$ cat config.mk
export PLATFORM = asap7
export DESIGN_NAME = usbf_mem_sched_flat
export DESIGN_NICKNAME = d
export VERILOG_FILES = /design/src/rtl/usbf_mem_sched_if.sv /design/src/rtl/usbf_mem_sched.sv /design/src/flat_wrapper.sv
export SDC_FILE = /design/constraint.sdc
export NUM_CORES = 1
export LEC_CHECK = 0
export BUFFER_PORTS_ARGS = -buffer_cell BUFx2_ASAP7_75t_R
export CORE_UTILIZATION = 44
export CORNER = WC
export CTS_CLUSTER_SIZE = 30
export DETAILED_ROUTE_END_ITERATION = 7
export GPL_ROUTABILITY_DRIVEN = 0
export GPL_TIMING_DRIVEN = 0
export PLACE_DENSITY_LB_ADDON = 0.15
export REMOVE_ABC_BUFFERS = 1
export SETUP_SLACK_MARGIN = 20.0
export SKIP_LAST_GASP = 1
export SLEW_MARGIN = 0
export SYNTH_ARGS = -nofsm -noshare
export SYNTH_HDL_FRONTEND = slang
export SYNTH_SLANG_ARGS = --single-unit
$ cat constraint.sdc
# times in ps, capacitances in fF
create_clock -name phy_clk -period 1242 [get_ports phy_clk]
set_clock_uncertainty 10 [all_clocks]
set_input_delay 0 -clock phy_clk [delete_from_list [all_inputs] [get_ports phy_clk]]
set_output_delay 0 -clock phy_clk [all_outputs]
set_load 1 [all_outputs]
$ cat src/rtl/usbf_mem_sched_if.sv
// Bus bundle between the SSRAM access scheduler, its three requesters and the
// single-port packet SSRAM.
//   sram_*  : SSRAM address/data/strobes (sram_din valid the cycle after address)
//   rN_*    : per-requester req/ack access channel, N = 0 (IDMA), 1 (WISHBONE), 2 (aux)
//   owner   : requester currently in its ACK phase, 3 = none
// Modport master is the scheduler; slave is the requester/SSRAM side.
interface usbf_mem_sched_if #(
    parameter int unsigned SSRAM_HADR = 14
);
    localparam int unsigned AW = SSRAM_HADR + 1;

    logic [AW-1:0] sram_adr;
    logic [31:0]   sram_dout;
    logic [31:0]   sram_din;
    logic          sram_we;
    logic          sram_re;

    logic          r0_req, r1_req, r2_req;
    logic          r0_we,  r1_we,  r2_we;
    logic [AW-1:0] r0_adr, r1_adr, r2_adr;
    logic [31:0]   r0_din, r1_din, r2_din;
    logic [31:0]   r0_dout, r1_dout, r2_dout;
    logic          r0_ack, r1_ack, r2_ack;

    logic [1:0]    owner;

    modport master (
        output sram_adr, sram_dout, sram_we, sram_re,
        input  sram_din,
        input  r0_req, r1_req, r2_req, r0_we, r1_we, r2_we,
        input  r0_adr, r1_adr, r2_adr, r0_din, r1_din, r2_din,
        output r0_dout, r1_dout, r2_dout, r0_ack, r1_ack, r2_ack,
        output owner
    );

    modport slave (
        input  sram_adr, sram_dout, sram_we, sram_re,
        output sram_din,
        output r0_req, r1_req, r2_req, r0_we, r1_we, r2_we,
        output r0_adr, r1_adr, r2_adr, r0_din, r1_din, r2_din,
        input  r0_dout, r1_dout, r2_dout, r0_ack, r1_ack, r2_ack,
        input  owner
    );
endinterface

$ cat src/rtl/usbf_mem_sched.sv
// Three-requester SSRAM access scheduler. Each access takes an ISSUE cycle
// (winner drives the SSRAM) followed by an ACK cycle (winner gets rN_ack and
// read data). Arbitration: starved r1/r2 first, then burst continuation of the
// previous owner, then r0, then r1/r2 round-robin.
//   phy_clk : clock
//   rst     : synchronous active-high reset
//   bus     : scheduler side of usbf_mem_sched_if (SSRAM + requester channels)
module usbf_mem_sched #(
    parameter int unsigned SSRAM_HADR = 14,
    parameter int unsigned MAX_BURST  = 4,
    parameter int unsigned STARVE_LIM = 8
) (
    input  logic             phy_clk,
    input  logic             rst,
    usbf_mem_sched_if.master bus
);
    localparam int unsigned AW   = SSRAM_HADR + 1;
    localparam int unsigned CW   = 4;
    localparam logic [1:0]  NONE = 2'd3;

    typedef enum logic {ST_ISSUE, ST_ACK} state_t;

    state_t          state_q, state_d;
    logic [1:0]      last_q, last_d;        // owner of the most recent grant
    logic [CW-1:0]   burst_q, burst_d;
    logic [1:0]      rr_last_q, rr_last_d;
    logic [CW-1:0]   wait1_q, wait1_d;
    logic [CW-1:0]   wait2_q, wait2_d;

    // Requester channels as index-able vectors; slot 3 is a permanently idle dummy
    logic [3:0]      req_v;
    logic [3:0]      we_v;
    logic [AW-1:0]   adr_v [4];
    logic [31:0]     din_v [4];

    assign req_v    = {1'b0, bus.r2_req, bus.r1_req, bus.r0_req};
    assign we_v     = {1'b0, bus.r2_we,  bus.r1_we,  bus.r0_we};
    assign adr_v[0] = bus.r0_adr;
    assign adr_v[1] = bus.r1_adr;
    assign adr_v[2] = bus.r2_adr;
    assign adr_v[3] = '0;
    assign din_v[0] = bus.r0_din;
    assign din_v[1] = bus.r1_din;
    assign din_v[2] = bus.r2_din;
    assign din_v[3] = '0;

    // Winner selection
    logic       starve1, starve2, cont, win_vld;
    logic [1:0] rr_pick, win;

    always_comb begin
        starve1 = req_v[1] && (wait1_q == CW'(STARVE_LIM));
        starve2 = req_v[2] && (wait2_q == CW'(STARVE_LIM));
        cont    = (last_q != NONE) && req_v[last_q] && (burst_q < CW'(MAX_BURST));
        win_vld = |req_v;
        if (req_v[1] && req_v[2]) begin
            rr_pick = (rr_last_q == 2'd1) ? 2'd2 : 2'd1;
        end else if (req_v[1]) begin
            rr_pick = 2'd1;
        end else begin
            rr_pick = 2'd2;
        end

        if (starve1 && starve2) begin
            win = (rr_last_q == 2'd1) ? 2'd2 : 2'd1;
        end else if (starve1) begin
            win = 2'd1;
        end else if (starve2) begin
            win = 2'd2;
        end else if (cont) begin
            win = last_q;
        end else if (req_v[0]) begin
            win = 2'd0;
        end else begin
            win = rr_pick;
        end
    end

    // Next state, bookkeeping and SSRAM/ack outputs
    logic          sram_we_c, sram_re_c;
    logic [AW-1:0] sram_adr_c;
    logic [31:0]   sram_dout_c;
    logic [3:0]    ack_c;

    always_comb begin
        state_d     = state_q;
        last_d      = last_q;
        burst_d     = burst_q;
        rr_last_d   = rr_last_q;
        wait1_d     = wait1_q;
        wait2_d     = wait2_q;
        sram_we_c   = 1'b0;
        sram_re_c   = 1'b0;
        sram_adr_c  = '0;
        sram_dout_c = '0;
        ack_c       = 4'b0000;

        case (state_q)
            ST_ISSUE: begin
                if (win_vld) begin
                    sram_adr_c  = adr_v[win];
                    sram_dout_c = din_v[win];
                    sram_we_c   = we_v[win];
                    sram_re_c   = !we_v[win];
                    state_d     = ST_ACK;
                    last_d      = win;
                    if (win == last_q) begin
                        burst_d = (burst_q == '1) ? burst_q : CW'(burst_q + 1'b1);
                    end else begin
                        burst_d = CW'(1);
                    end
                    if (win != 2'd0) begin
                        rr_last_d = win;
                    end
                    // Losing while requesting ages a requester toward forced service
                    if (win == 2'd1) begin
                        wait1_d = '0;
                    end else if (req_v[1] && (wait1_q < CW'(STARVE_LIM))) begin
                        wait1_d = CW'(wait1_q + 1'b1);
                    end
                    if (win == 2'd2) begin
                        wait2_d = '0;
                    end else if (req_v[2] && (wait2_q < CW'(STARVE_LIM))) begin
                        wait2_d = CW'(wait2_q + 1'b1);
                    end
                end
            end
            ST_ACK: begin
                ack_c[last_q] = 1'b1;
                state_d       = ST_ISSUE;
            end
            default: state_d = ST_ISSUE;
        endcase
    end

    always_ff @(posedge phy_clk) begin
        if (rst) begin
            state_q   <= ST_ISSUE;
            last_q    <= NONE;
            burst_q   <= '0;
            rr_last_q <= 2'd2;
            wait1_q   <= '0;
            wait2_q   <= '0;
        end else begin
            state_q   <= state_d;
            last_q    <= last_d;
            burst_q   <= burst_d;
            rr_last_q <= rr_last_d;
            wait1_q   <= wait1_d;
            wait2_q   <= wait2_d;
        end
    end

    // Reset masks strobes and acks in the same cycle so an interrupted ACK never completes
    assign bus.sram_adr  = sram_adr_c;
    assign bus.sram_dout = sram_dout_c;
    assign bus.sram_we   = sram_we_c && !rst;
    assign bus.sram_re   = sram_re_c && !rst;
    assign bus.r0_ack    = ack_c[0] && !rst;
    assign bus.r1_ack    = ack_c[1] && !rst;
    assign bus.r2_ack    = ack_c[2] && !rst;
    assign bus.r0_dout   = bus.sram_din;
    assign bus.r1_dout   = bus.sram_din;
    assign bus.r2_dout   = bus.sram_din;
    assign bus.owner     = (state_q == ST_ACK && !rst) ? last_q : NONE;

endmodule

$ cat src/flat_wrapper.sv
// flat-port wrapper written by rule: the top's interface ports become plain ports
module usbf_mem_sched_flat 
#(
    parameter int unsigned SSRAM_HADR = 14,
    parameter int unsigned MAX_BURST  = 4,
    parameter int unsigned STARVE_LIM = 8
)
  (phy_clk, rst, bus_sram_adr, bus_sram_dout, bus_sram_we, bus_sram_re, bus_sram_din, bus_r0_req, bus_r1_req, bus_r2_req, bus_r0_we, bus_r1_we, bus_r2_we, bus_r0_adr, bus_r1_adr, bus_r2_adr, bus_r0_din, bus_r1_din, bus_r2_din, bus_r0_dout, bus_r1_dout, bus_r2_dout, bus_r0_ack, bus_r1_ack, bus_r2_ack, bus_owner);
  usbf_mem_sched_if #(.SSRAM_HADR(SSRAM_HADR)) bus_i ();
  input  logic phy_clk;
  input  logic rst;
  output wire logic [$bits(bus_i.sram_adr)-1:0] bus_sram_adr;
  output wire logic [$bits(bus_i.sram_dout)-1:0] bus_sram_dout;
  output wire logic [$bits(bus_i.sram_we)-1:0] bus_sram_we;
  output wire logic [$bits(bus_i.sram_re)-1:0] bus_sram_re;
  input wire logic [$bits(bus_i.sram_din)-1:0] bus_sram_din;
  input wire logic [$bits(bus_i.r0_req)-1:0] bus_r0_req;
  input wire logic [$bits(bus_i.r1_req)-1:0] bus_r1_req;
  input wire logic [$bits(bus_i.r2_req)-1:0] bus_r2_req;
  input wire logic [$bits(bus_i.r0_we)-1:0] bus_r0_we;
  input wire logic [$bits(bus_i.r1_we)-1:0] bus_r1_we;
  input wire logic [$bits(bus_i.r2_we)-1:0] bus_r2_we;
  input wire logic [$bits(bus_i.r0_adr)-1:0] bus_r0_adr;
  input wire logic [$bits(bus_i.r1_adr)-1:0] bus_r1_adr;
  input wire logic [$bits(bus_i.r2_adr)-1:0] bus_r2_adr;
  input wire logic [$bits(bus_i.r0_din)-1:0] bus_r0_din;
  input wire logic [$bits(bus_i.r1_din)-1:0] bus_r1_din;
  input wire logic [$bits(bus_i.r2_din)-1:0] bus_r2_din;
  output wire logic [$bits(bus_i.r0_dout)-1:0] bus_r0_dout;
  output wire logic [$bits(bus_i.r1_dout)-1:0] bus_r1_dout;
  output wire logic [$bits(bus_i.r2_dout)-1:0] bus_r2_dout;
  output wire logic [$bits(bus_i.r0_ack)-1:0] bus_r0_ack;
  output wire logic [$bits(bus_i.r1_ack)-1:0] bus_r1_ack;
  output wire logic [$bits(bus_i.r2_ack)-1:0] bus_r2_ack;
  output wire logic [$bits(bus_i.owner)-1:0] bus_owner;
  assign bus_sram_adr = bus_i.sram_adr;
  assign bus_sram_dout = bus_i.sram_dout;
  assign bus_sram_we = bus_i.sram_we;
  assign bus_sram_re = bus_i.sram_re;
  assign bus_i.sram_din = bus_sram_din;
  assign bus_i.r0_req = bus_r0_req;
  assign bus_i.r1_req = bus_r1_req;
  assign bus_i.r2_req = bus_r2_req;
  assign bus_i.r0_we = bus_r0_we;
  assign bus_i.r1_we = bus_r1_we;
  assign bus_i.r2_we = bus_r2_we;
  assign bus_i.r0_adr = bus_r0_adr;
  assign bus_i.r1_adr = bus_r1_adr;
  assign bus_i.r2_adr = bus_r2_adr;
  assign bus_i.r0_din = bus_r0_din;
  assign bus_i.r1_din = bus_r1_din;
  assign bus_i.r2_din = bus_r2_din;
  assign bus_r0_dout = bus_i.r0_dout;
  assign bus_r1_dout = bus_i.r1_dout;
  assign bus_r2_dout = bus_i.r2_dout;
  assign bus_r0_ack = bus_i.r0_ack;
  assign bus_r1_ack = bus_i.r1_ack;
  assign bus_r2_ack = bus_i.r2_ack;
  assign bus_owner = bus_i.owner;
  usbf_mem_sched #(.SSRAM_HADR(SSRAM_HADR), .MAX_BURST(MAX_BURST), .STARVE_LIM(STARVE_LIM)) u_core (.phy_clk(phy_clk), .rst(rst), .bus(bus_i));
endmodule
# [Yosys cells after proc, flatten, opt, wreduce, memory -nomap -nowiden]
# Cells that the tools add are included.
[totals] reg_bits=17 inputBits=181 output_inout_bits=150
[classes] add_sub_neg=3 magnitude_cmp=7 n_eq_ne=9 n_mux=38 n_bitwise=2 reduce_logical=26
[ops] cell="two-way mux 32 bit" count=4
[ops] cell="binary-select mux 32 bit (select 2 bit)" count=1
[ops] cell="two-way mux 15 bit" count=4
[ops] cell="binary-select mux 15 bit (select 2 bit)" count=1
[ops] cell="two-way mux 4 bit" count=6
[ops] cell="two-way mux 2 bit" count=9
[ops] cell="logical AND 1 bit" count=15
[ops] cell="adder 4 x 1 -> 4 bit, second input constant" count=3
[ops] cell="equality test 4 bit, second input constant" count=3
[ops] cell="AND reduction 3 bit" count=4
[ops] cell="less-than comparator 4 bit, second input constant" count=2
[ops] cell="two-way mux 1 bit" count=8
[ops] cell="less-than comparator 2 x 3 -> 1 bit, second input constant" count=2
[ops] cell="nonzero test 2 bit" count=3
[ops] cell="binary-select mux 1 bit (select 2 bit)" count=2
[ops] cell="equality test 2 x 1 -> 1 bit, second input constant" count=2
[ops] cell="less-than comparator 4 x 3 -> 1 bit, second input constant" count=1
[ops] cell="inequality test 2 bit, second input constant" count=2
[ops] cell=">= comparator 3 bit, second input constant" count=1
[ops] cell="two-way mux 3 bit" count=1
[ops] cell="inverter 2 -> 3 bit" count=1
[ops] cell="OR reduction 3 bit" count=1
[ops] cell="demux 1 bit (select 2 bit)" count=1
[ops] cell="equality test 2 bit" count=1
[ops] cell="other kinds (6)" count=7

# [Logic depth before layout (Yosys ltp)]
# Gate-level depths: netlist of the first run.
[logic_depth] word_depth=14 ltp_mapped=9

# [Least setup slack after synthesis of the first run]
# Ideal clock, no wire load.
[synth_path] kind="register -> register" startpoint="register u_core.wait1_q[0]" endpoint="register u_core.burst_q[3]" arrival_time_ps=425.6 slack_ps=778.9 path_stages_with_launch=8 n_path_buf=1 period_less_slack_ps=463.1 path_cell_list="DFFHQNx1 -> INVx1 -> OR5x1 -> OA211x2 -> OAI21x1 -> AND4x1 -> OA211x2 -> BUFx2"
[synth_between] elab_chain_len=7 elab_cells_between_ends=9 cone_classes="3 x eq/ne; 3 x mux; 3 x reduce/logical"
[synth_rtl] element="start: declaration" line_no="usbf_mem_sched.sv:27" rtl="logic [CW-1:0] wait1_q, wait1_d;"
[synth_rtl] element="start signal: assignment" line_no="usbf_mem_sched.sv:149" rtl="wait1_q <= wait1_d;"
[synth_rtl] element="equality test 4 bit (*)" line_no="usbf_mem_sched.sv:52" rtl="starve1 = req_v[1] && (wait1_q == CW'(STARVE_LIM));"
[synth_rtl] element="logical AND 1 bit (*)" line_no="usbf_mem_sched.sv:52"
[synth_rtl] element="two-way mux 2 bit or logical AND 1 bit (tied branches)" line_no="usbf_mem_sched.sv:66, usbf_mem_sched.sv:64"
[synth_rtl] element="two-way mux 2 bit (*)" line_no="usbf_mem_sched.sv:64" rtl="if (starve1 && starve2) begin"
[synth_rtl] element="equality test 2 bit (*)" line_no="usbf_mem_sched.sv:107" rtl="if (win == last_q) begin"
[synth_rtl] element="inequality test 2 bit (no source line)"
[synth_rtl] element="AND reduction 3 bit (no source line)"
[synth_rtl] element="end signal: assignment" line_no="usbf_mem_sched.sv:147" rtl="burst_q <= burst_d;"
[synth_rtl] element="end: declaration" line_no="usbf_mem_sched.sv:25" rtl="logic [CW-1:0] burst_q, burst_d;"
# Mark *: on every way between the ends. The rest lies on a longest branch, timed or not.
# A chain may end at the register's enable or synchronous reset.

# [Worst setup path in the final report of the first run]
[layout_path] startpoint="register u_core.last_q[0]" endpoint="output bus_sram_dout[9]"
[layout_between] elab_chain_len=14 elab_cells_between_ends=15 cone_classes="1 x eq/ne; 11 x mux; 1 x bitwise; 2 x reduce/logical"
[layout_rtl] element="start: declaration" line_no="usbf_mem_sched.sv:24" rtl="logic [1:0] last_q, last_d;"
[layout_rtl] element="start signal: assignment" line_no="usbf_mem_sched.sv:146" rtl="last_q <= last_d;"
[layout_rtl] element="binary-select mux 1 bit (select 2 bit)" line_no="usbf_mem_sched.sv:54" rtl="cont = (last_q != NONE) && req_v[last_q] && (burst_q < CW'(MAX_BURST));"
[layout_rtl] element="two-way mux 1 bit (not written as such)" line_no="usbf_mem_sched.sv:54"
[layout_rtl] element="logical AND 1 bit (2 in series)" line_no="usbf_mem_sched.sv:54"
[layout_rtl] element="two-way mux 2 bit (*)" line_no="usbf_mem_sched.sv:70" rtl="end else if (cont) begin"
[layout_rtl] element="two-way mux 2 bit (*)" line_no="usbf_mem_sched.sv:68" rtl="end else if (starve2) begin"
[layout_rtl] element="two-way mux 2 bit (*)" line_no="usbf_mem_sched.sv:66" rtl="end else if (starve1) begin"
[layout_rtl] element="two-way mux 2 bit (*)" line_no="usbf_mem_sched.sv:64"
[layout_rtl] element="inverter 2 -> 3 bit (not written as such) (*)" line_no="usbf_mem_sched.sv:102" rtl="sram_dout_c = din_v[win];"
[layout_rtl] element="binary-select mux 32 bit (select 2 bit) (*)" line_no="usbf_mem_sched.sv:102"
[layout_rtl] element="two-way mux 32 bit (not written as such) (*) (2 in series)" line_no="usbf_mem_sched.sv:102"
[layout_rtl] element="two-way mux 32 bit (*)" line_no="usbf_mem_sched.sv:100" rtl="if (win_vld) begin"
[layout_rtl] element="two-way mux 32 bit (*)" line_no="usbf_mem_sched.sv:98" rtl="case (state_q)"
[layout_rtl] element="end: declaration" line_no="flat_wrapper.sv:13" rtl="output wire logic [$bits(bus_i.sram_dout)-1:0] bus_sram_dout;"
# Mark *: on every way between the ends. The rest lies on a longest branch, timed or not. The select of a mux whose other input is x is not followed.

==> results of run 1 <==
## cell type report
type / count / area, µm² / share of cell area [%]
multi-input combinational: 302 / 31.2 / 52.1
timing repair buffer: 254 / 19.9 / 33.2
sequential: 17 / 4.96 / 8.27
tap: 76 / 2.22 / 3.70
inverter: 21 / 0.962 / 1.61
clock buffer: 4 / 0.656 / 1.09
## how the worst max path moves through the flow
stage | slack (ps) | cells past startpoint | endpoint
finish | 493 | 9 | bus_sram_dout[9]
global route | 466 | 9 | bus_sram_dout[9]
CTS | 497 | 9 | bus_sram_dout[9]
detailed placement | 591 | 9 | bus_sram_dout[9]
global placement | 278 | 7 | bus_sram_we
floorplan | 466 | 6 | u_core.wait1_q[1]
## what timing repair did
item                                    in CTS  in global routing
hold buffers                                36                  0
endpoints found under the setup margin       0                  0
hold endpoints to repair                   102                  0
## cell usage in the layout, fill, tap and decap left out, types with 2 or more instances in the layout
master,netlist,routed
BUFx2,129,241
OA21x2,109,109
OA211x2,61,61
AO21x1,57,57
INVx1,19,19
DFFHQNx1,17,17
BUFx6f,1,14
AND3x1,12,12
NAND2x1,10,10
NOR2x1,7,7
OAI21x1,7,7
AND5x1,7,7
AND2x2,5,5
OR3x1,4,4
AOI21x1,4,4
OR5x1,3,3
AND4x1,3,3
OR4x1,3,3
OA31x2,2,2
OR2x2,2,2
AOI211x1,2,2
BUFx12f,3,2
## Yosys cell counts (all sizes together) (4+ instances only)
| cell | count | area [µm²] |
|---|---|---|
| OAI21 | 7 | 0.816 |
| AND3 | 12 | 1.05 |
| AO21 | 58 | 5.09 |
| NAND2 | 10 | 0.875 |
| AND2 | 5 | 0.437 |
| OA211 | 61 | 7.12 |
| OR3 | 4 | 0.350 |
| OA21 | 109 | 11.1 |
| AND5 | 7 | 0.816 |
| BUF | 143 | 11.2 |
| INV | 21 | 0.962 |
| DFFHQN | 17 | 4.96 |
| AOI21 | 4 | 0.467 |
| NOR2 | 7 | 0.612 |
## sequential cells by signal, summed over array words and instances, names as in the netlist
register / cells
u_core.burst_q: 4
u_core.wait1_q: 4
u_core.wait2_q: 4
u_core.last_q: 2
u_core.rr_last_q: 2
u_core.state_q: 1
## stage by stage
stage,instance area [µm²],util (%),setup WS (ps)
final,59.9,56.1,493
after global routing,59.9,56.1,466
after CTS,59.4,55.6,497
after detailed placement,56.1,52.5,591
after global placement,54.1,50.6,278
after floorplan,37.1,-,466
## routing by layer
layer	vias to the layer above	GRT usage [%]	share of wire, %
M1	1883	-	-
M7	-	0	0.048
M3	560	24.0	35
M2	2468	25.1	26
M4	189	16.4	24
M5	21	11.3	12
M6	6	3.94	2.6
## worst register-to-register path, stage by stage, from the launching register on
cell,delay [ps]
DFFHQNx1,141
OAI21x1,33
AO21x1,48
OA211x2,135
OAI21x1,106
BUFx6f,58
OA21x2,38
OA21x2,29
## kinds of logic after synthesis
| logic type | Yosys count | synth area share (%) |
|---|---|---|
| AOI/OAI and AO/OA | 244 | 53.0 |
| and+or+nand+nor | 57 | 11.2 |
| DFF | 17 | 10.3 |
| xor gates and xnor gates | 1 | 0.332 |
| buffers and inverters | 164 | 25.2 |
## power groups by stage
stage	Combinational [mW]	Sequential, mW	Clock [mW]
2_1_floorplan	0.0345	0.0161	0
4_1_cts	0.0598	0.0158	0.0129
5_1_grt	0.0625	0.0159	0.0133
3_3_place_gp	0.0525	0.0163	0
6_report	0.0601	0.0158	0.0127
3_5_place_dp	0.0553	0.0163	0
==> metrics, run 1 <==
crit path kind=reg2out; Synth Flop Type=DFFHQNx1; dpl cells=around 630; hold slack=roughly 5.7 ps; Seq pwr share=between 10% and 20%; synthesized area per cell=around 0.1 µm²; sequential area share after synthesis=between 10% and 20%; synthesized area=between 40 and 50 µm²; Slew headroom=a little under a tenth; Starting Density=45.2%; Core Rows=38; largest net degree at the start of global routing=53; CTS resizes=0; Post-Route WL=between 2 and 2.5 mm; wl on M2=between 500 and 600 µm; static leakage=approximately 800 nW; hold path start=rst; fmax=1340 MHz; Net Sw Frac=a little over a third; Die Area=156 µm²; endpoints failing hold=0; max-cap violation count=0; post-route ant nets=0; overall power after layout=0.0886 mW; routed wire length on M4=498 µm; DR WL M3=roughly 730 µm; VDD IR-drop max=1.14 mV; CP Launch Point=u_core.last_q[0]; DR pass1 iterations=4; Crit path largest cell delay=~150 ps; CP max FO=50; fin crit share=60.3%; Reg-to-Reg Start=u_core.last_q[1]; Final Net Count=about 800; DP HPWL=~1.7 mm; Net Sw Power=roughly 0.031 mW; area grow syn2layout=23.9%; Chip Width=approximately 12 µm; worst path cell trace=NAND2x1, AO21x1, OA211x2, OAI21x1, BUFx6f, BUFx6f, AO21x1, OA21x2, BUFx2; Unique masters post-synth=29; Cell Count, Final, Fillers Out=674; Worst setup SP type=flop; hold endpoint=u_core.burst_q[0]; # clock sinks=17; Vias=5127; Req. time, crit path=approximately 1200 ps; Clk pwr share=14.4%; Async S/R FF share, synth=0%; Setup Viol. Count Final=0; Buf/Inv on CP=3; Worst-path clk slew=roughly 56 ps; Top Family by Delay on Critical Path=compound AO/OA/AOI/OAI gates; Top-Level Pins=331; routed len/inst=3.11 µm; CTS Buf Count=3; TritonCTS clock tree=done; r2r setup slk=between 600 and 700 ps; PD cells=~1500 nW/µm²; clk root buf=BUFx2; port buffer count=202; fill count=roughly 650; Worst-Skew Late Latency=70 ps; hold crit path type=in2reg; status=finished clean; Final TNS setup=0 ps; DRC errors left=0; post-synthesis cell count=between 400 and 500; Gate power share=67.8%; Min-Delay Path Depth=4; first-pass GRT wire length=about 2.9 mm; Tmin final=about 750 ps; Antenna diodes=0; GRT Resource Usage Total=15.6%; CP max stage cell=OA211x2; YS warnings=1; die height=12.5 µm; Post-CTS Setup Inserts=0; Yosys reg bits=17; Crit. End Element=primary output; share of layout cells above drive strength 1=about three quarters; CTS H-Tree Depth=1; Reg2Reg Depth=7; clk buf depth=2; GRT overflow=0; vias in the first global route=about 5000; Vias/cell=between 7 and 8; Internal Power=roughly 0.057 mW; worst endpoint data arrival time=roughly 740 ps; Least-Margin Pin Slew=291 ps; Core Region=between 100 and 150 µm²; Pins Over Slew Limit=0; reg2reg end=u_core.wait1_q[1]; RSZ-0062 raised after global routing=false; Iter 0 DRT Violations=127
No activity file was read; power rests on OpenSTA's default activity.
==> run 2, diff against run 1 <==
--- a/config.mk
+++ b/config.mk
@@ -6,7 +6,7 @@
 export NUM_CORES = 1
 export LEC_CHECK = 0
 export BUFFER_PORTS_ARGS = -buffer_cell BUFx2_ASAP7_75t_R
-export CORE_UTILIZATION = 44
+export CORE_UTILIZATION = 37
 export CORNER = WC
 export CTS_CLUSTER_SIZE = 30
 export DETAILED_ROUTE_END_ITERATION = 7
==> constraint.sdc (replaced) <==
# times in ps, capacitances in fF
create_clock -name phy_clk -period 675 [get_ports phy_clk]
set_clock_uncertainty 10 [all_clocks]
set_input_delay 0 -clock phy_clk [delete_from_list [all_inputs] [get_ports phy_clk]]
set_output_delay 0 -clock phy_clk [all_outputs]
set_load 1 [all_outputs]
==> run 2 against run 1 <==
  * Design area is 2.4% higher
  * Flip-flop and latch count stayed put
  * Sequential power is 83% higher
  * Via count is 4.6% higher
  * Worst setup slack worse by 450 ps
  * Utilization is 8.6 points lower
  * Non-clock buffer count is 12 higher
  * Sequential share of layout area is 0.15 points lower
  * Wire length is 3.4% higher
  * Clock power is 50% higher
  * Largest cell class unchanged
==> metrics, run 2 (same netlist as run 1, synthesis figures left out) <==
status=finished clean; Starting Density=between 30% and 40%; CTS Buf Count=3; Die Area=roughly 180 µm²; worst path cell trace=BUFx2, AND3x1, OA211x2, OAI21x1, BUFx6f, BUFx6f, BUFx6f, OR2x2, OA211x2, BUFx2; worst endpoint data arrival time=~620 ps; fmax=around 1600 MHz; Worst-path clk slew=between 30 and 40 ps; Crit. End Element=primary output; hold crit path type=in2out; endpoints failing hold=0; clk buf depth=2; Post-Route WL=2.17 mm; DP HPWL=1.62 mm; PD cells=about 2600 nW/µm²; Slew headroom=a little under half; DR pass1 iterations=4; Crit path largest cell delay=approximately 110 ps; Top-Level Pins=between 300 and 400; Core Region=roughly 130 µm²; Worst setup SP type=flop; post-route cell area=61.4 µm²; TritonCTS clock tree=done; clk root buf=BUFx4; Final TNS setup=0 ps; area grow syn2layout=26.9%; crit path kind=reg2out; CP max FO=11; CP max stage cell=DFFHQNx2; routed len/inst=between 3 and 4 µm; Pins Over Slew Limit=0; Vias=5364; share of layout cells above drive strength 1=around 75%; Vias/cell=7.67; post-route ant nets=0; overall power after layout=between 0.15 and 0.2 mW; Place WS=-34.3 ps; commonest non-fill, non-tap cells in the layout=BUFx2, OA21x2, OA211x2; GRT overflow=0; Chip Width=roughly 13 µm; largest net degree at the start of global routing=53; port buffer count=slightly above 200; # clock sinks=17; cell mode on critical path=BUFx6f; RSZ-0062 raised after global routing=false; fin crit share=94.1%; Tmin final=between 600 and 700 ps; first-pass GRT wire length=~3.0 mm; Setup Viol. Count Final=0; GRT Resource Usage Total=~14%; final worst slack=~40 ps; static leakage=just over 800 nW; Req. time, crit path=665 ps; vias in the first global route=around 5000; Iter 0 DRT Violations=83; Buf/Inv on CP=5; die height=13.4 µm; CTS H-Tree Depth=1; Worst-Skew Late Latency=roughly 73 ps; leading cell type in the layout, fill and taps excluded=BUFx2; Top Family by Delay on Critical Path=buffers and inverters; area post-placement=between 50 and 60 µm²; fill count=~750; Least-Margin Pin Slew=approximately 170 ps; Largest regs=u_core.burst_q (4), u_core.wait1_q (4), u_core.wait2_q (4); Core Rows=42; DRC errors left=0; max-cap violation count=0; Antenna diodes=0; Final Net Count=around 800; VDD IR-drop max=about 0.94 mV
==> run 2: changes by cell type in the layout (fill, tap and decap cells not counted), moves of 2 or more <==
| cell | delta |
|---|---|
| BUFx2 | +9 |
| BUFx10 | +2 |
| DFFHQNx1 | -2 |
| DFFHQNx2 | +2 |
| OA211x2 | +2 |
| BUFx4 | +3 |
==> run 2: final cells by class <==
type | instances | area, µm² | area share, %
Clock buffer | 4 | 0.510 | 0.832
Inverter | 21 | 0.977 | 1.59
Multi-Input combinational cell | 307 | 31.8 | 51.8
Tap cell | 84 | 2.45 | 3.99
Timing Repair Buffer | 266 | 20.7 | 33.7
Sequential cell | 17 | 4.99 | 8.13
==> run 2: final timing paths <==
check,start,endpoint,slack (ps),cells past startpoint
worst min-delay path,bus_sram_din[10],bus_r1_dout[10],21,1
worst max-delay path,u_core.last_q[0],bus_sram_we,40,10
worst max register to register,u_core.last_q[0],u_core.rr_last_q[1],155,7
worst min register to register,u_core.wait1_q[3],u_core.wait1_q[3],78,1
==> run 2: worst reg2reg max path, stage delays in order (launching register included) <==
cell and delay (ps):
DFFHQNx2 106, BUFx2 48, AND3x1 66, OA211x2 64
BUFx2 36, OA21x2 94, AO21x1 54, AO21x1 27
==> run 2: repair_timing <==
item                                    in CTS  in global routing
pin swaps                                    4                  1
gates cloned                                 5                  0
endpoints found under the setup margin      49                 42
setup buffers                                4                  9
gates resized for setup                      3                  2
hold endpoints to repair                   102                  0
hold buffers                                36                  0
==> run 2: routing by layer <==
layer / vias up / global-route usage (%) / wire, µm
M1: 1929 / - / -
M2: 2625 / 25.1 / 661
M3: 586 / 21.1 / 752
M4: 184 / 15.5 / 521
M5: 30 / 6.15 / 169
M6: 10 / 3.81 / 60
M7: - / 0.0960 / 2
==> run 2: through the flow <==
stage	hold slack [ps]	utilization (%)	std cells
after floorplan	-18.7	-	340
after global placement	-9.92	42.0	626
after detailed placement	-9.92	43.5	639
after CTS	20.3	46.6	688
after global routing	21.1	47.5	699
final	20.8	47.5	699
==> run 2: report_power, final <==
group | switching (mW) | internal [mW] | total, mW
Combinational | 0.0478 | 0.0638 | 0.112
Sequential | 0.00295 | 0.0259 | 0.0289
Clock | 0.00789 | 0.0111 | 0.0190
==> run 3, diff against run 2 <==
--- a/config.mk
+++ b/config.mk
@@ -6,7 +6,7 @@
 export NUM_CORES = 1
 export LEC_CHECK = 0
 export BUFFER_PORTS_ARGS = -buffer_cell BUFx2_ASAP7_75t_R
-export CORE_UTILIZATION = 37
+export CORE_UTILIZATION = 41
 export CORNER = WC
 export CTS_CLUSTER_SIZE = 30
 export DETAILED_ROUTE_END_ITERATION = 7
@@ -15,7 +15,6 @@
 export PLACE_DENSITY_LB_ADDON = 0.15
 export REMOVE_ABC_BUFFERS = 1
 export SETUP_SLACK_MARGIN = 20.0
-export SKIP_LAST_GASP = 1
 export SLEW_MARGIN = 0
 export SYNTH_ARGS = -nofsm -noshare
 export SYNTH_HDL_FRONTEND = slang
==> constraint.sdc (replaced) <==
# times in ps, capacitances in fF
create_clock -name phy_clk -period 670 [get_ports phy_clk]
set_clock_uncertainty 10 [all_clocks]
set_input_delay 0 -clock phy_clk [delete_from_list [all_inputs] [get_ports phy_clk]]
set_output_delay 0 -clock phy_clk [all_outputs]
set_load 1 [all_outputs]
==> run 3 against run 2 <==
  * The flow now finishes with violations (negative hold slack)
  * Critical path type unchanged
  * Wire length is 1.9% lower
  * Clock power shrank 21%
  * Clock-buffer cell count did not move
  * Worst setup slack worse by 6.8 ps
  * Sequential share of layout area down 0.24 points
  * Combinational power increased by 5%
  * Power increased by 0.35%
==> metrics, run 3 (same netlist as run 1, synthesis figures left out) <==
GRT Resource Usage Total=between 10% and 20%; worst endpoint data arrival time=about 630 ps; RSZ-0062 raised after global routing=false; DP HPWL=1.56 mm; share of layout cells above drive strength 1=76.1%; Starting Density=roughly 43%; fill count=666; Clk pwr share=under 10%; vias in the first global route=roughly 5200; Vias=roughly 5400; first-pass GRT wire length=2.93 mm; Vias/cell=roughly 7.7; clk root buf=BUFx4; Gate power share=between 70 and 80%; Worst setup SP type=flop; hold slack=-0.638 ps; hold crit path type=in2reg; final worst slack=approximately 33 ps; leading cell type in the layout, fill and taps excluded=BUFx2; clk buf depth=2; TritonCTS clock tree=done; post-route ant nets=0; Antenna diodes=0; Core Region=~110 µm²; CP max FO=11; Internal Power=0.101 mW; Net Sw Power=0.0593 mW; area post-placement=approximately 56 µm²; CTS Buf Count=3; Worst-path clk slew=around 31 ps; fin crit share=about 95%; Crit. End Element=primary output; overall power after layout=between 0.15 and 0.2 mW; max-cap violation count=0; Req. time, crit path=around 660 ps; DRC errors left=0; Seq pwr share=17.5%; Setup Viol. Count Final=0; Core Rows=39; GRT overflow=0; Iter 0 DRT Violations=77; violated checks=negative hold slack; Tmin final=637 ps; static leakage=approximately 860 nW; CTS H-Tree Depth=1; Pins Over Slew Limit=0; status=complete, but fails checks; area grow syn2layout=30.7%; port buffer count=slightly above 200; post-route cell area=roughly 63 µm²; crit path kind=reg2out; Final Net Count=just over 800; # clock sinks=17; largest net degree at the start of global routing=between 50 and 60; Chip Width=12.9 µm; Worst-Skew Late Latency=73 ps; Least-Margin Pin Slew=about 240 ps; Slew headroom=roughly a quarter; die height=roughly 13 µm; Die Area=165 µm²; Largest regs=u_core.burst_q (4), u_core.wait1_q (4), u_core.wait2_q (4); Post-Route WL=2.13 mm; VDD IR-drop max=about 1.2 mV; Top-Level Pins=between 300 and 400; Net Sw Frac=a little under two fifths; commonest non-fill, non-tap cells in the layout=BUFx2, OA21x2, OA211x2; fmax=roughly 1600 MHz; Place WS=-93.5 ps; PD cells=2540 nW/µm²; DR pass1 iterations=4; endpoints failing hold=1; routed len/inst=between 2 and 3 µm
-- run 3: cell types whose count changed in the layout (fill, tap and decap cells not counted), moves of 2 or more --
cell,delta
BUFx12f,+3
BUFx10,-2
BUFx6f,-2
AND5x2,+2
BUFx2,+16
AND5x1,-2
BUFx3,+2
-- run 3: what timing repair did --
action                                  in CTS  in global routing
pin swaps                                    6                  2
endpoints found under the setup margin      49                 41
hold endpoints to repair                   102                  0
hold buffers                                34                  0
gates cloned                                 4                  1
resized for setup                            8                  2
setup buffers                               27                  6
-- run 3: final cells by class --
class,count,area [µm²],area share [%]
multi-input combinational,307,32.1,50.8
timing repair buffer,284,22.5,35.5
sequential,17,4.99,7.89
tap,78,2.27,3.60
clock buffer,4,0.379,0.600
inverter,21,0.977,1.55
-- run 3: per-layer routing --
metal | global-route usage [%] | part of all wire (%) | routed length [µm] | up-vias
M3 | 23.1 | 37 | 786 | 558
M4 | 15.6 | 24 | 502 | 180
M7 | 0 | 0 | 0 | -
M1 | - | - | - | 1965
M5 | 5.31 | 6.6 | 140 | 31
M2 | 26.2 | 30 | 646 | 2702
M6 | 3.42 | 2.3 | 48 | 5
-- run 3: power by group through the flow --
stage | registers, mW | clock network (mW) | logic (mW)
after floorplan | 0.0298 | 0 | 0.0636
after detailed placement | 0.0303 | 0 | 0.102
after global placement | 0.0302 | 0 | 0.0974
after CTS | 0.0282 | 0.0151 | 0.114
final | 0.0282 | 0.0150 | 0.118
after global routing | 0.0283 | 0.0158 | 0.122
-- run 3: critical path, stage by stage (launching register included) --
cell      delay [ps]
DFFHQNx2         100
BUFx3             44
OAI21x1           20
AO21x2            50
OA211x2           53
OAI21x1           21
BUFx6f            30
BUFx6f            31
BUFx12f           32
BUFx6f            33
BUFx12f           31
AO21x1            30
OA21x2            38
BUFx2             33
-- run 3: worst paths after layout --
kind	startpoint	end	slack, ps	cells after the start
max reg2reg	u_core.wait2_q[3]	u_core.wait1_q[0]	161	6
min	rst	u_core.wait1_q[3]	-0.6	4
max	u_core.last_q[0]	bus_sram_dout[22]	33	13
min reg2reg	u_core.rr_last_q[0]	u_core.rr_last_q[0]	101	2
-- run 3: stage by stage --
| step | TNS [ps] | instances | util, % |
|---|---|---|---|
| 2_1_floorplan | -3707 | 340 | - |
| 6_report | 0 | 711 | 55.6 |
| 5_1_grt | 0 | 711 | 55.6 |
| 4_1_cts | 0 | 702 | 54.4 |
| 3_5_place_dp | -1667 | 633 | 49.3 |
| 3_3_place_gp | -15554 | 620 | 47.6 |
